==> src/rtl/adder_pkg.sv <==
// adder_pkg: width helpers and result conversion shared by the adder tree blocks
package adder_pkg;

    function automatic int tree_w(input int bits, input int num);
        return bits + $clog2(num);
    endfunction

    function automatic int acc_w(input int tw, input int acc_len);
        return tw + $clog2(acc_len);
    endfunction

    function automatic bit is_pow2(input int n);
        return n >= 2 && (n & (n - 1)) == 0;
    endfunction

    // Returns {ovf, o}; the caller keeps the low ob bits of o
    function automatic logic [64:0] convert(input logic signed [63:0] t, input int ob,
                                            input bit sat, input bit sgn);
        logic signed [63:0] hi;
        logic signed [63:0] lo;
        hi = sgn ? (64'sd1 <<< (ob - 1)) - 64'sd1 : (64'sd1 <<< ob) - 64'sd1;
        lo = sgn ? -(64'sd1 <<< (ob - 1)) : 64'sd0;
        if (t > hi) return {1'b1, sat ? hi : t};
        if (t < lo) return {1'b1, sat ? lo : t};
        return {1'b0, t};
    endfunction

endpackage

==> src/rtl/adder_tree_level.sv <==
// adder_tree_level: one registered level of N/2 pairwise adders, one bit wider than its inputs
module adder_tree_level #(
    parameter int N   = 2,
    parameter int W   = 8,
    parameter bit SGN = 0
) (
    input  logic                   clk,
    input  logic                   rst,
    input  logic                   en,
    input  logic                   valid,
    input  logic [N*W-1:0]         d,
    output logic                   qv,
    output logic [N/2*(W+1)-1:0]   q
);

    logic [N/2*(W+1)-1:0] s;

    for (genvar j = 0; j < N / 2; j++) begin : g_add
        logic [W:0] a;
        logic [W:0] b;
        assign a = {SGN & d[(2*j+1)*W-1], d[2*j*W +: W]};
        assign b = {SGN & d[(2*j+2)*W-1], d[(2*j+1)*W +: W]};
        assign s[j*(W+1) +: W+1] = a + b;
    end

    always_ff @(posedge clk) begin
        if (rst) begin
            qv <= 1'b0;
            q  <= '0;
        end else if (en) begin
            qv <= valid;
            q  <= s;
        end
    end

endmodule

==> src/rtl/adder_tree_acc.sv <==
// adder_tree_acc: pipelined NUM-input adder tree with frame accumulator, wrap/saturate output
// and a single global advance that freezes the whole pipe while the consumer stalls.
module adder_tree_acc
    import adder_pkg::*;
#(
    parameter int BITS     = 8,
    parameter int NUM      = 16,
    parameter int ACC_LEN  = 1,
    parameter int OUT_BITS = 8,
    parameter bit SAT      = 0,
    parameter bit SIGNED   = 0
) (
    input  logic                 clk,
    input  logic                 rst,
    input  logic                 valid,
    output logic                 ready,
    input  logic [NUM*BITS-1:0]  i,
    output logic [OUT_BITS-1:0]  o,
    output logic                 ovf,
    output logic                 valid_out,
    input  logic                 ready_out
);

    localparam int LEVELS = $clog2(NUM);
    localparam int TW     = tree_w(BITS, NUM);
    localparam int AW     = acc_w(TW, ACC_LEN);
    localparam int CW     = ACC_LEN > 1 ? $clog2(ACC_LEN) : 1;

    if (!is_pow2(NUM)) begin : g_num_chk
        $error("adder_tree_acc: NUM must be a power of 2 and >= 2");
    end
    if (ACC_LEN < 1) begin : g_acc_chk
        $error("adder_tree_acc: ACC_LEN must be >= 1");
    end

    logic          adv;
    logic [TW-1:0] sum;
    logic          sum_v;
    logic [CW-1:0] cnt;
    logic [AW-1:0] acc;
    logic [AW-1:0] sum_x;
    logic [AW-1:0] total;
    logic [63:0]   total_x;
    logic [64:0]   cv;
    logic          last;

    assign adv   = !valid_out || ready_out;
    assign ready = adv;

    // Each level's bus is local to its generate block; the next level reads it hierarchically
    for (genvar k = 0; k < LEVELS; k++) begin : lv
        localparam int NK = NUM >> k;
        localparam int WK = BITS + k;
        logic [NK*WK-1:0]         d;
        logic                     dv;
        logic [NK/2*(WK+1)-1:0]   q;
        logic                     qv;
        if (k == 0) begin : g_in
            assign d  = i;
            assign dv = valid;
        end else begin : g_chain
            assign d  = lv[k-1].q;
            assign dv = lv[k-1].qv;
        end
        adder_tree_level #(.N(NK), .W(WK), .SGN(SIGNED)) u_level (
            .clk   (clk),
            .rst   (rst),
            .en    (adv),
            .valid (dv),
            .d     (d),
            .qv    (qv),
            .q     (q)
        );
    end

    assign sum   = lv[LEVELS-1].q;
    assign sum_v = lv[LEVELS-1].qv;

    always_comb begin
        sum_x   = SIGNED ? AW'($signed(sum)) : AW'(sum);
        total   = (ACC_LEN == 1 || cnt == '0) ? sum_x : acc + sum_x;
        total_x = SIGNED ? 64'($signed(total)) : 64'(total);
        cv      = convert(total_x, OUT_BITS, SAT, SIGNED);
        last    = cnt == CW'(ACC_LEN - 1);
    end

    always_ff @(posedge clk) begin
        if (rst) begin
            cnt       <= '0;
            acc       <= '0;
            o         <= '0;
            ovf       <= 1'b0;
            valid_out <= 1'b0;
        end else if (adv) begin
            valid_out <= 1'b0;
            if (sum_v) begin
                if (last) begin
                    o         <= OUT_BITS'(cv[63:0]);
                    ovf       <= cv[64];
                    valid_out <= 1'b1;
                    cnt       <= '0;
                end else begin
                    acc <= total;
                    cnt <= cnt + CW'(1);
                end
            end
        end
    end

endmodule

==> config.mk <==
export PLATFORM = asap7
export DESIGN_NAME = adder_tree_acc
export DESIGN_NICKNAME = d
export VERILOG_FILES = /design/src/rtl/adder_pkg.sv /design/src/rtl/adder_tree_level.sv /design/src/rtl/adder_tree_acc.sv
export SDC_FILE = /design/constraint.sdc
export NUM_CORES = 1
export LEC_CHECK = 0
export ABC_AREA = 1
export BUFFER_PORTS_ARGS = -buffer_cell BUFx2_ASAP7_75t_R
export CORE_ASPECT_RATIO = 0.75
export CORE_MARGIN = 1.5
export CORE_UTILIZATION = 40
export CORNER = WC
export DETAILED_ROUTE_END_ITERATION = 12
export MAX_ROUTING_LAYER = M5
export PLACE_DENSITY = 0.65
export RECOVER_POWER = 50
export SLEW_MARGIN = 10
export SYNTH_ARGS = -nofsm -noshare
export SYNTH_HDL_FRONTEND = slang
export SYNTH_SLANG_ARGS = --single-unit
==> constraint.sdc <==
# times in ps, capacitances in fF
create_clock -name clk -period 535 [get_ports clk]
set_input_delay 107 -clock clk [delete_from_list [all_inputs] [get_ports clk]]
set_output_delay 107 -clock clk [all_outputs]
set_load 2 [all_outputs]
Yosys cells after proc, flatten, opt, wreduce, memory -nomap -nowiden:

Index checks and enable logic that the tools add are counted.

* flip-flop bits (word level): 161
* input port bits: 132
* output and inout bits: 11
* logic and storage cells: 40

* $add $sub $neg: 16
* magnitude comparators: 1
* mux-type cells: 6
* bitwise gates (word level): 1
* reduce and logical (&&, ||, !) cells: 4

Operator list (count)
* 65-bit 2-to-1 mux: 2
* 8-bit by 8-bit adder with 9-bit output: 8
* 9-bit by 9-bit adder with 10-bit output: 4
* 10-bit by 10-bit adder with 11-bit output: 2
* 11-bit by 11-bit adder with 12-bit output: 1
* 12-bit by 8-bit > comparator with 1-bit output, second input constant: 1
* 1-bit 2-to-1 mux: 4
* 3-bit AND reduction: 1
* 2-bit AND reduction: 1
* 1-bit adder, second input constant: 1
* 1-bit zero test: 1
* 1-bit logical OR: 1
* 1-bit inverter: 1

Longest topological paths before layout:

Gate-level depths: netlist of run 1.

* word-level depth: 3
* gate-level depth with buffers: 10
* gate-level depth less buffers: 10

Hierarchy:

A second synthesis of run 1 with hierarchy kept.

* cells, all modules: 1814
* area total of the unflattened synthesis: 208.319 µm²

By module, submodules not included
* adder_tree_level at lv[0].u_level: times used 1, cells each 828, area an instance 94.989 µm², sequential area each 21.287 µm²
* adder_tree_level at lv[1].u_level: times used 1, cells each 495, area an instance 56.381 µm², sequential area each 11.956 µm²
* adder_tree_level at lv[2].u_level: times used 1, cells each 279, area an instance 31.959 µm², sequential area each 6.707 µm²
* adder_tree_level at lv[3].u_level: times used 1, cells each 155, area an instance 17.467 µm², sequential area each 3.791 µm²
* adder_tree_acc: times used 1, cells each 57, area an instance 7.523 µm², sequential area each 2.916 µm²

Worst setup path before layout of run 1:

Ideal clock, no wire load.

* kind: input -> register
* start: input i[64]
* end: register lv[0].u_level.q[41]
* library setup time: 30.0 ps
* arrival: 396.1 ps
* required time: 505.0 ps
* path slack: 109.0 ps
* stages: 10
* path buffers: 0
* cells stage by stage: AND2x2 -> FAx1 -> INVx1 -> FAx1 -> INVx1 -> AND3x1 -> INVx1 -> NAND2x1 -> XNOR2x2 -> AOI21x1

* cells in the longest elaborated chain, start to end: 1

RTL lines
* start: declaration: RTL line adder_tree_acc.sv:17 `input logic [NUM*BITS-1:0] i,`
* 8-bit by 8-bit adder with 9-bit output: RTL line adder_tree_level.sv:23 `assign s[j*(W+1) +: W+1] = a + b;`
* end signal: assignment: RTL line adder_tree_level.sv:32 `q <= s;`
* end: declaration: RTL line adder_tree_level.sv:13 `output logic [N/2*(W+1)-1:0] q`

No other way between the ends.
A chain may end at the register's enable or synchronous reset.

Worst setup path in the final report of run 1:

* start: register valid_out
* end: register lv[0].u_level.q[34]

* cells in the longest elaborated chain, start to end: 2

RTL lines
* start: declaration: RTL line adder_tree_acc.sv:20 `output logic valid_out,`
* start signal: assignment: RTL line adder_tree_acc.sv:93 `valid_out <= 1'b0;`
* start signal: assignment: RTL line adder_tree_acc.sv:95 `valid_out <= 1'b0;`
* start signal: assignment: RTL line adder_tree_acc.sv:100 `valid_out <= 1'b1;`
* 1-bit zero test: RTL line adder_tree_acc.sv:47 `assign adv = !valid_out || ready_out;`
* 1-bit logical OR: RTL line adder_tree_acc.sv:47

No other way between the ends.

==> run summary, run 1 <==
Status -> finished, final reports clean
PD cells -> 5630 nW/um2
Mapped cell area -> 181 um2
Peak supply drop -> 0.00264 V
Final worst path period share -> 85.8%
Post-CTS Setup Bufs -> 0
Overall die width -> 27.6 um
Tot Pwr -> 0.00113 W
Crit Path Max Fanout -> 42
Worst-skew pair later-pin latency -> 121 ps
Die H -> 21.4 um
Clock slew at reported path FFs -> 20 ps
Root Driver -> BUFx8
Total I/O pin count -> 143
Hold Vio Cnt, Final -> 0
Leak -> 2250 nW
Avg Cell Area, Syn -> 0.122 um2
Ant. Diodes -> 0
Post-DP HPWL -> 2510 um
Area Growth Syn to Fin -> 10.5%
Fraction of layout instances using a drive strength above 1 -> 34.6%
R2R setup slack -> 76 ps
Synth unique cells -> 37
IO buf count -> 142
Routed len/inst -> 1.78 um
Total GRT Usage -> 8.55%
Total global routing overflow -> 0
Util after Layout -> 45.1%
Initial Util -> 40.8%
Commonest non-fill, non-tap cells in the layout -> AOI21x1 (214), DFFHQNx1 (160), INVx1 (153), BUFx2 (150), AO21x1 (139)
Vias -> 11713
Layout Nets -> 1742
Min-Delay Path Class -> primary input to flop
Clock H-tree levels -> 4
Yosys warns -> 1
Dominant synthesized flop cell -> DFFHQNx1
Fin crit period -> 459 ps
Worst slew pin tran -> 242 ps
TritonCTS buffer count -> 17
Synthesized flop and latch total -> 160
Mapped Cells -> 1479
CTS tree -> built
Number of vias per cell -> 6.74
Post-route ant nets -> 0
Endpoint class of the critical path -> flop
Asr flop ratio synth -> 0%
Row count -> 67
Max Freq -> 2180 MHz
DR iter-0 viols -> 165
CTS Buffer Depth -> 2
Global-route wire length before repair -> 5230 um
Slew Viols, Final -> 0
Sinks on the clock net -> 160
Final TNS setup -> 0 ps
Core area -> 443 um2
Setup Crit Path Kind -> flop to flop
Final wirelength -> 3090 um
Max-cap violations -> 0
DP Cell Count -> 1707
Slew headroom -> 24.4%
RePlAce Congestion -> 0.579
Sequential fraction of the synthesis area -> 25.8%
Unrepaired setup endpoints after global routing -> false
CTS Hold Buffers Added -> 0
WP data required -> 626 ps
Initial DRT Pass Iterations -> 3
Setup-failing EPs final -> 0
Largest net degree at the start of global routing -> 96
Mapped Nets -> 1629
Vias in the first global route -> 11484
Die Area -> 591 um2
Post-cts sizing count -> 0
DR DRC count -> 0
Layout Skew -> 12.2 ps
Data arrival time of the critical path -> 550 ps
Startpoint Class -> flop
Post-route insts no fill -> 1739
Commonest non-fill, non-tap cell in the layout -> AOI21x1
## cells by family after synthesis
family | Yosys count | synth area share, %
simple gates | 385 | 19.7
buf+inv | 225 | 6.66
compound gates | 530 | 31.6
flops | 160 | 25.8
fa+ha+maj | 29 | 2.83
xor+xnor | 150 | 13.4
## cell type report
cell class | count | area (um2)
well taps | 134 | 3.91
repair buffers | 154 | 11.4
flip-flops and latches | 160 | 46.7
fillers | 2234 | 243
inverters | 165 | 7.48
multi-input cells | 1094 | 122
clock inverters | 12 | 2.16
clock buffers | 20 | 6.15
## path summary, 6_finish.rpt
kind                                        from                   to  cells after the start
worst max-delay path                   valid_out  lv[0].u_level.q[34]                      5
worst min-delay path                      i[104]  lv[0].u_level.q[54]                      3
worst min register to register  lv[2].u_level.qv     lv[2].u_level.qv                      1
worst max register to register         valid_out  lv[0].u_level.q[34]                      5
## flip-flops by register name, indices dropped and copies added (netlist names)
signal	cells
valid_out	1
lv.u_level.qv	4
o	8
lv.u_level.q	146
ovf	1
## worst max-delay path, cell delays in order (launching register included)
cell and delay (ps):
DFFHQNx1 93, OR2x6 71, INVx6 57, BUFx2 124, AOI21x1 42, AOI21x1 23
## stage by stage
stage / hold WS (ps) / area, um2 / setup WS, ps
6_report: 37.3 / 200 / 76.1
5_1_grt: 30.9 / 200 / 49.4
4_1_cts: 31.8 / 201 / 81.8
3_5_place_dp: 77.3 / 192 / 71.9
3_3_place_gp: 76.0 / 192 / 72.0
2_1_floorplan: 74.1 / 181 / 109
## metal layers
metal  wire length, um  track usage [%]  vias to the layer above
M7                   0                -                        -
M6                   0                -                        0
M5                 131             2.05                        0
M4                 163             2.03                      120
M3                1350             11.7                      339
M2                1440             16.4                     6249
M1                   -                -                     5005
## power breakdown
| part | internal, W | switching (W) |
|---|---|---|
| Clock | 0.000207 | 0.000135 |
| Combinational | 0.000197 | 0.000188 |
| Sequential | 0.000347 | 0.0000513 |
## cell usage after synthesis, drive strengths merged (33+ instances only)
cell type	n	area (um2)
AOI21	214	25.0
INV	165	7.41
DFFHQN	160	46.7
AO21	139	12.2
NAND2	131	11.6
NOR2	120	10.9
XOR2	90	14.5
OA21	74	7.55
AND2	72	6.47
OAI21	64	7.46
BUF	60	4.65
XNOR2	60	9.74
OR2	33	2.97
Power figures use the tool's default switching activity.
==> inputs of run 2 (changes only) <==
- BUFFER_PORTS_ARGS: -buffer_cell BUFx2_ASAP7_75t_R -> -buffer_cell BUFx4_ASAP7_75t_R
- SETUP_SLACK_MARGIN: not set -> 10.0
==> run 2 against run 1 <==
Net effect: clock skew is 3.4 ps lower; sequential power hardly changed; utilization is 1.0 points higher; count of clock-buffer cells in the layout is 3 higher; non-clock buffer count is 4 higher; fmax is 5.0% lower; die area stayed put; flip-flop and latch count stayed put; final cell count is 0.23% higher; cell area is 2.3% higher; largest power group unchanged.
==> run summary, run 2 (same netlist as run 1, synthesis figures left out) <==
Slew headroom -> 9.95% (was 24.4%)
Routed length on M4 -> 191 um (was 163 um)
Area Growth Syn to Fin -> 13.0% (was 10.5%)
CP Launch Point -> valid_out (unchanged)
Fin crit period -> 483 ps (was 459 ps)
CTS Hold Buffers Added -> 0 (unchanged)
PD cells -> 5660 nW/um2 (was 5630 nW/um2)
M3 routed WL -> 1360 um (was 1350 um)
Ant. Diodes -> 0 (unchanged)
Global-route wire length before repair -> 5250 um (was 5230 um)
CTS Buffer Depth -> 2 (unchanged)
Final critical-path setup slack -> 52.0 ps (was 76.1 ps)
Post-DP HPWL -> 2550 um (was 2510 um)
Post-CTS Setup Bufs -> 0 (unchanged)
Overall die width -> 27.6 um (unchanged)
DR DRC count -> 0 (unchanged)
Worst slack, placed -> 66.3 ps (was 71.9 ps)
Util after Layout -> 46.1% (was 45.1%)
Sinks on the clock net -> 160 (unchanged)
Top Layer Used -> M5 (unchanged)
Total GRT Usage -> 8.62% (was 8.55%)
TritonCTS buffer count -> 17 (unchanged)
Worst hold slack -> 44.8 ps (was 37.3 ps)
Status -> finished, final reports clean (unchanged)
Die Area -> 591 um2 (unchanged)
WP data required -> 626 ps (about the same)
Leak -> 2380 nW (was 2250 nW)
Peak supply drop -> 0.00272 V (was 0.00264 V)
Total I/O pin count -> 143 (unchanged)
Vias in the first global route -> 11410 (was 11484)
Endpoint class of the critical path -> flop (unchanged)
Initial Util -> 40.8% (unchanged)
Final wirelength -> 3130 um (was 3090 um)
DR iter-0 viols -> 151 (was 165)
Slew Viols, Final -> 0 (unchanged)
Final worst path period share -> 90.3% (was 85.8%)
Core area -> 443 um2 (unchanged)
Commonest non-fill, non-tap cell in the layout -> AOI21x1 (unchanged)
Startpoint Class -> flop (unchanged)
Setup-failing EPs final -> 0 (unchanged)
Post-cts sizing count -> 0 (unchanged)
Largest net degree at the start of global routing -> 57 (was 96)
Hold Vio Cnt, Final -> 0 (unchanged)
Fraction of layout instances using a drive strength above 1 -> 34.7% (was 34.6%)
Layout Nets -> 1746 (was 1742)
Worst-skew pair later-pin latency -> 117 ps (was 121 ps)
Initial DRT Pass Iterations -> 4 (was 3)
Top reg by flops -> lv.u_level.q (unchanged)
Die H -> 21.4 um (unchanged)
Vias -> 11739 (was 11713)
Post-route ant nets -> 0 (unchanged)
IO buf count -> 142 (unchanged)
Commonest non-fill, non-tap cells in the layout -> AOI21x1 (214), DFFHQNx1 (160), INVx1 (153), BUFx4 (142), AO21x1 (139) (was AOI21x1 (214), DFFHQNx1 (160), INVx1 (153), BUFx2 (150), AO21x1 (139))
M2 WL -> 1450 um (was 1440 um)
Max Freq -> 2070 MHz (was 2180 MHz)
Min-Delay Path Class -> primary input to flop (unchanged)
RePlAce Congestion -> 0.580 (was 0.579)
Setup Crit Path Kind -> flop to flop (unchanged)
Worst r2r src -> valid_out (unchanged)
Unrepaired setup endpoints after global routing -> false (unchanged)
Max-cap violations -> 0 (unchanged)
Total global routing overflow -> 0 (unchanged)
CP endpoint -> lv[0].u_level.q[35] (was lv[0].u_level.q[34])
Routed len/inst -> 1.80 um (was 1.78 um)
Largest registers -> lv.u_level.q: 146 flops, o: 8 flops, lv.u_level.qv: 4 flops (unchanged)
Clock slew at reported path FFs -> 19 ps (was 20 ps)
Reg2reg end -> lv[0].u_level.q[35] (was lv[0].u_level.q[34])
Row count -> 67 (unchanged)
Clock H-tree levels -> 4 (unchanged)
Crit Path Max Fanout -> 51 (was 42)
Root Driver -> BUFx8 (unchanged)
R2R setup slack -> 52 ps (was 76 ps)
Data arrival time of the critical path -> 574 ps (was 550 ps)
Fill count -> 2189 (was 2234)
Worst slew pin tran -> 288 ps (was 242 ps)
Number of vias per cell -> 6.73 (was 6.74)
Flip-flop count of the largest register after layout -> 146 (unchanged)
Layout Skew -> 8.80 ps (was 12.2 ps)
CTS tree -> built (unchanged)
Reg2Reg Depth -> 4 (was 5)
Final TNS setup -> 0 ps (unchanged)
==> run 2: changes by cell type in the layout (fill, tap and decap cells not counted) <==
cell          before  now
BUFx3              1    4
CKINVDCx8          1    0
BUFx2            150   10
BUFx5              0    2
INVx5              3    5
BUFx24             1    3
INVx6              5    2
BUFx4              1  142
BUFx6f             2    0
CKINVDCx6p67       1    0
BUFx4f             0    1
==> run 2: worst min-delay path by stage <==
stage	from	endpoint	slack (ps)	depth (start not counted)
finish	i[40]	lv[0].u_level.q[18]	45	3
global route	i[32]	lv[0].u_level.q[18]	39	3
CTS	i[40]	lv[0].u_level.q[18]	41	3
detailed placement	lv[1].u_level.qv	lv[1].u_level.qv	77	1
global placement	lv[2].u_level.qv	lv[2].u_level.qv	77	1
floorplan	lv[1].u_level.qv	lv[1].u_level.qv	74	1
==> run 2: report_power, final <==
| group | switching, W | total [W] | internal, W |
|---|---|---|---|
| logic | 0.000189 | 0.000395 | 0.000204 |
| registers | 0.0000512 | 0.000398 | 0.000347 |
| clock network | 0.000130 | 0.000365 | 0.000235 |
==> run 2: metrics by stage <==
| step | instance area [um2] | power (W) | cells |
|---|---|---|---|
| after floorplan | 181 | 0.000744 | 1479 |
| after CTS | 205 | 0.00117 | 1743 |
| after detailed placement | 197 | 0.000805 | 1711 |
| final | 205 | 0.00116 | 1743 |
| after global placement | 197 | 0.000801 | 1711 |
| after global routing | 205 | 0.00120 | 1743 |
==> run 2: final cells by class <==
type	count	area, um2	share of cell area (%)
Tap cell	134	3.91	1.91
Timing Repair Buffer	158	15.8	7.72
Clock inverter	9	1.34	0.656
Sequential cell	160	46.7	22.8
Multi-Input combinational cell	1094	122	59.8
Inverter	165	7.48	3.66
Clock buffer	23	7.14	3.49
==> run 2: critical path, cell delays in order, from the launching register on <==
cell and delay [ps]:
DFFHQNx1 94, OR2x6 68, BUFx3 120, OA211x2 116
AOI21x1 18
==> run 2: routing by layer <==
metal	vias up	track usage, %
M7	-	-
M6	0	-
M5	0	1.96
M4	121	2.40
M3	364	11.7
M2	6242	16.4
M1	5012	-
==> inputs of run 3 (changes only) <==
- CTS_BUF_LIST: not set -> BUFx16f_ASAP7_75t_R
==> run 3 against run 2 <==
Net effect: sequential power about the same; total power is 2.2% lower; sequential share of layout area grew 0.062 points; wire length decreased by 0.32%; highest routed layer unchanged.
==> run summary, run 3 (same netlist as run 1, synthesis figures left out) <==
Commonest non-fill, non-tap cells in the layout -> AOI21x1 (214), DFFHQNx1 (160), INVx1 (153), BUFx4 (142), AO21x1 (139) (unchanged)
Total GRT Usage -> 8.60% (was 8.62%)
Layout Skew -> 7.40 ps (was 8.80 ps)
Top reg by flops -> lv.u_level.q (unchanged)
Data arrival time of the critical path -> 539 ps (was 574 ps)
Min-Delay Path Class -> primary input to flop (unchanged)
Status -> finished, final reports clean (unchanged)
Vias -> 11748 (was 11739)
IO buf count -> 142 (unchanged)
Final TNS setup -> 0 ps (unchanged)
Die H -> 21.4 um (unchanged)
Util after Layout -> 46.0% (was 46.1%)
Initial DRT Pass Iterations -> 4 (unchanged)
Setup Crit Path Kind -> flop to flop (unchanged)
Clock slew at reported path FFs -> 18 ps (was 19 ps)
Total global routing overflow -> 0 (unchanged)
Startpoint Class -> flop (unchanged)
Slew Viols, Final -> 0 (unchanged)
PD cells -> 5550 nW/um2 (was 5660 nW/um2)
Die Area -> 591 um2 (unchanged)
Footprint of the multi-input gates -> 122 um2 (unchanged)
Worst-skew pair later-pin latency -> 85 ps (was 117 ps)
Overall die width -> 27.6 um (unchanged)
Post-CTS Setup Bufs -> 0 (unchanged)
Layout Nets -> 1746 (unchanged)
DR iter-0 viols -> 150 (was 151)
DP Cell Count -> 1711 (unchanged)
Peak supply drop -> 0.00318 V (was 0.00272 V)
RePlAce Congestion -> 0.580 (unchanged)
Commonest non-fill, non-tap cell in the layout -> AOI21x1 (unchanged)
WP data required -> 596 ps (was 626 ps)
Unrepaired setup endpoints after global routing -> false (unchanged)
Post-DP HPWL -> 2550 um (unchanged)
Max Freq -> 2090 MHz (was 2070 MHz)
Crit Path Max Fanout -> 51 (unchanged)
Root Driver -> BUFx16f (was BUFx8)
Ant. Diodes -> 0 (unchanged)
DR DRC count -> 0 (unchanged)
Top Family by Delay on Critical Path -> compound AO/OA/AOI/OAI gates (unchanged)
Setup-failing EPs final -> 0 (unchanged)
Fin crit period -> 478 ps (was 483 ps)
Fraction of layout instances using a drive strength above 1 -> 34.7% (unchanged)
Post-route ant nets -> 0 (unchanged)
Buf/Inv on CP -> 1 (unchanged)
Final wirelength -> 3120 um (was 3130 um)
Row count -> 67 (unchanged)
Worst path slowest cell -> BUFx3 (unchanged)
Global-route wire length before repair -> 5240 um (was 5250 um)
Initial Util -> 40.8% (unchanged)
Crit path cell chain -> OR2x6, BUFx3, OA211x2, AOI21x1 (unchanged)
Post-route insts no fill -> 1743 (unchanged)
Slowest stage delay, CP -> 121 ps (was 120 ps)
Slew headroom -> 10.7% (was 9.95%)
Worst slew pin tran -> 286 ps (was 288 ps)
TritonCTS buffer count -> 17 (unchanged)
Largest net degree at the start of global routing -> 57 (unchanged)
Total I/O pin count -> 143 (unchanged)
Hold Vio Cnt, Final -> 0 (unchanged)
Core area -> 443 um2 (unchanged)
Number of vias per cell -> 6.74 (was 6.73)
Vias in the first global route -> 11423 (was 11410)
Register area -> 46.7 um2 (unchanged)
Endpoint class of the critical path -> flop (unchanged)
Clock H-tree levels -> 4 (unchanged)
Area Growth Syn to Fin -> 12.7% (was 13.0%)
Sinks on the clock net -> 160 (unchanged)
Routed len/inst -> 1.79 um (was 1.80 um)
Max-cap violations -> 0 (unchanged)
Final worst path period share -> 89.3% (was 90.3%)
CTS Buffer Depth -> 2 (unchanged)
Fill count -> 2195 (was 2189)
Largest registers -> lv.u_level.q: 146 flops, o: 8 flops, lv.u_level.qv: 4 flops (unchanged)
Leak -> 2370 nW (was 2380 nW)
CTS Hold Buffers Added -> 0 (unchanged)
Flip-flop count of the largest register after layout -> 146 (unchanged)
CTS tree -> built (unchanged)
Post-cts sizing count -> 0 (unchanged)
## run 3: layout make-up
cell class                 instances  share of cell area, %
clock buffer                      20                   3.14
clock inverter                    12                  0.743
inverter                         165                   3.67
multi-input combinational       1094                   59.9
sequential                       160                   22.9
tap                              134                   1.91
timing repair buffer             158                   7.74
## run 3: per-layer routing
metal / vias up / GRT usage (%) / wire (um)
M1: 5014 / - / -
M2: 6278 / 16.4 / 1450
M3: 342 / 11.7 / 1350
M4: 114 / 2.27 / 184
M5: 0 / 2.12 / 137
M6: 0 / - / 0
M7: - / - / 0
## run 3: where the power goes
part           switching, W  internal (W)  total (W)
Sequential        0.0000512      0.000348   0.000399
Combinational      0.000189      0.000204   0.000395
Clock              0.000129      0.000209   0.000338
Total              0.000369      0.000761    0.00113
## run 3: through the flow
| step | hold slack, ps | worst slack [ps] | power, W | area [um2] |
|---|---|---|---|---|
| floorplan | 74.1 | 109 | 0.000744 | 181 |
| global placement | 76.5 | 64.3 | 0.000801 | 197 |
| detailed placement | 77.3 | 66.3 | 0.000805 | 197 |
| CTS | 70.1 | 98.3 | 0.00114 | 205 |
| global route | 70.6 | 44.3 | 0.00117 | 204 |
| finish | 76.6 | 57.2 | 0.00113 | 204 |
## run 3: final timing paths
| path | cells past startpoint | from | slack (ps) | endpoint |
|---|---|---|---|---|
| setup reg to reg | 4 | valid_out | 57 | lv[0].u_level.q[35] |
| hold reg to reg | 1 | lv[1].u_level.qv | 77 | lv[1].u_level.qv |
| setup / recovery | 4 | valid_out | 57 | lv[0].u_level.q[35] |
| hold / removal | 3 | i[40] | 77 | lv[0].u_level.q[18] |
## run 3: tightest hold or removal path: stages
cell and delay (ps):
BUFx4 28, XNOR2x2 33, AOI21x1 12
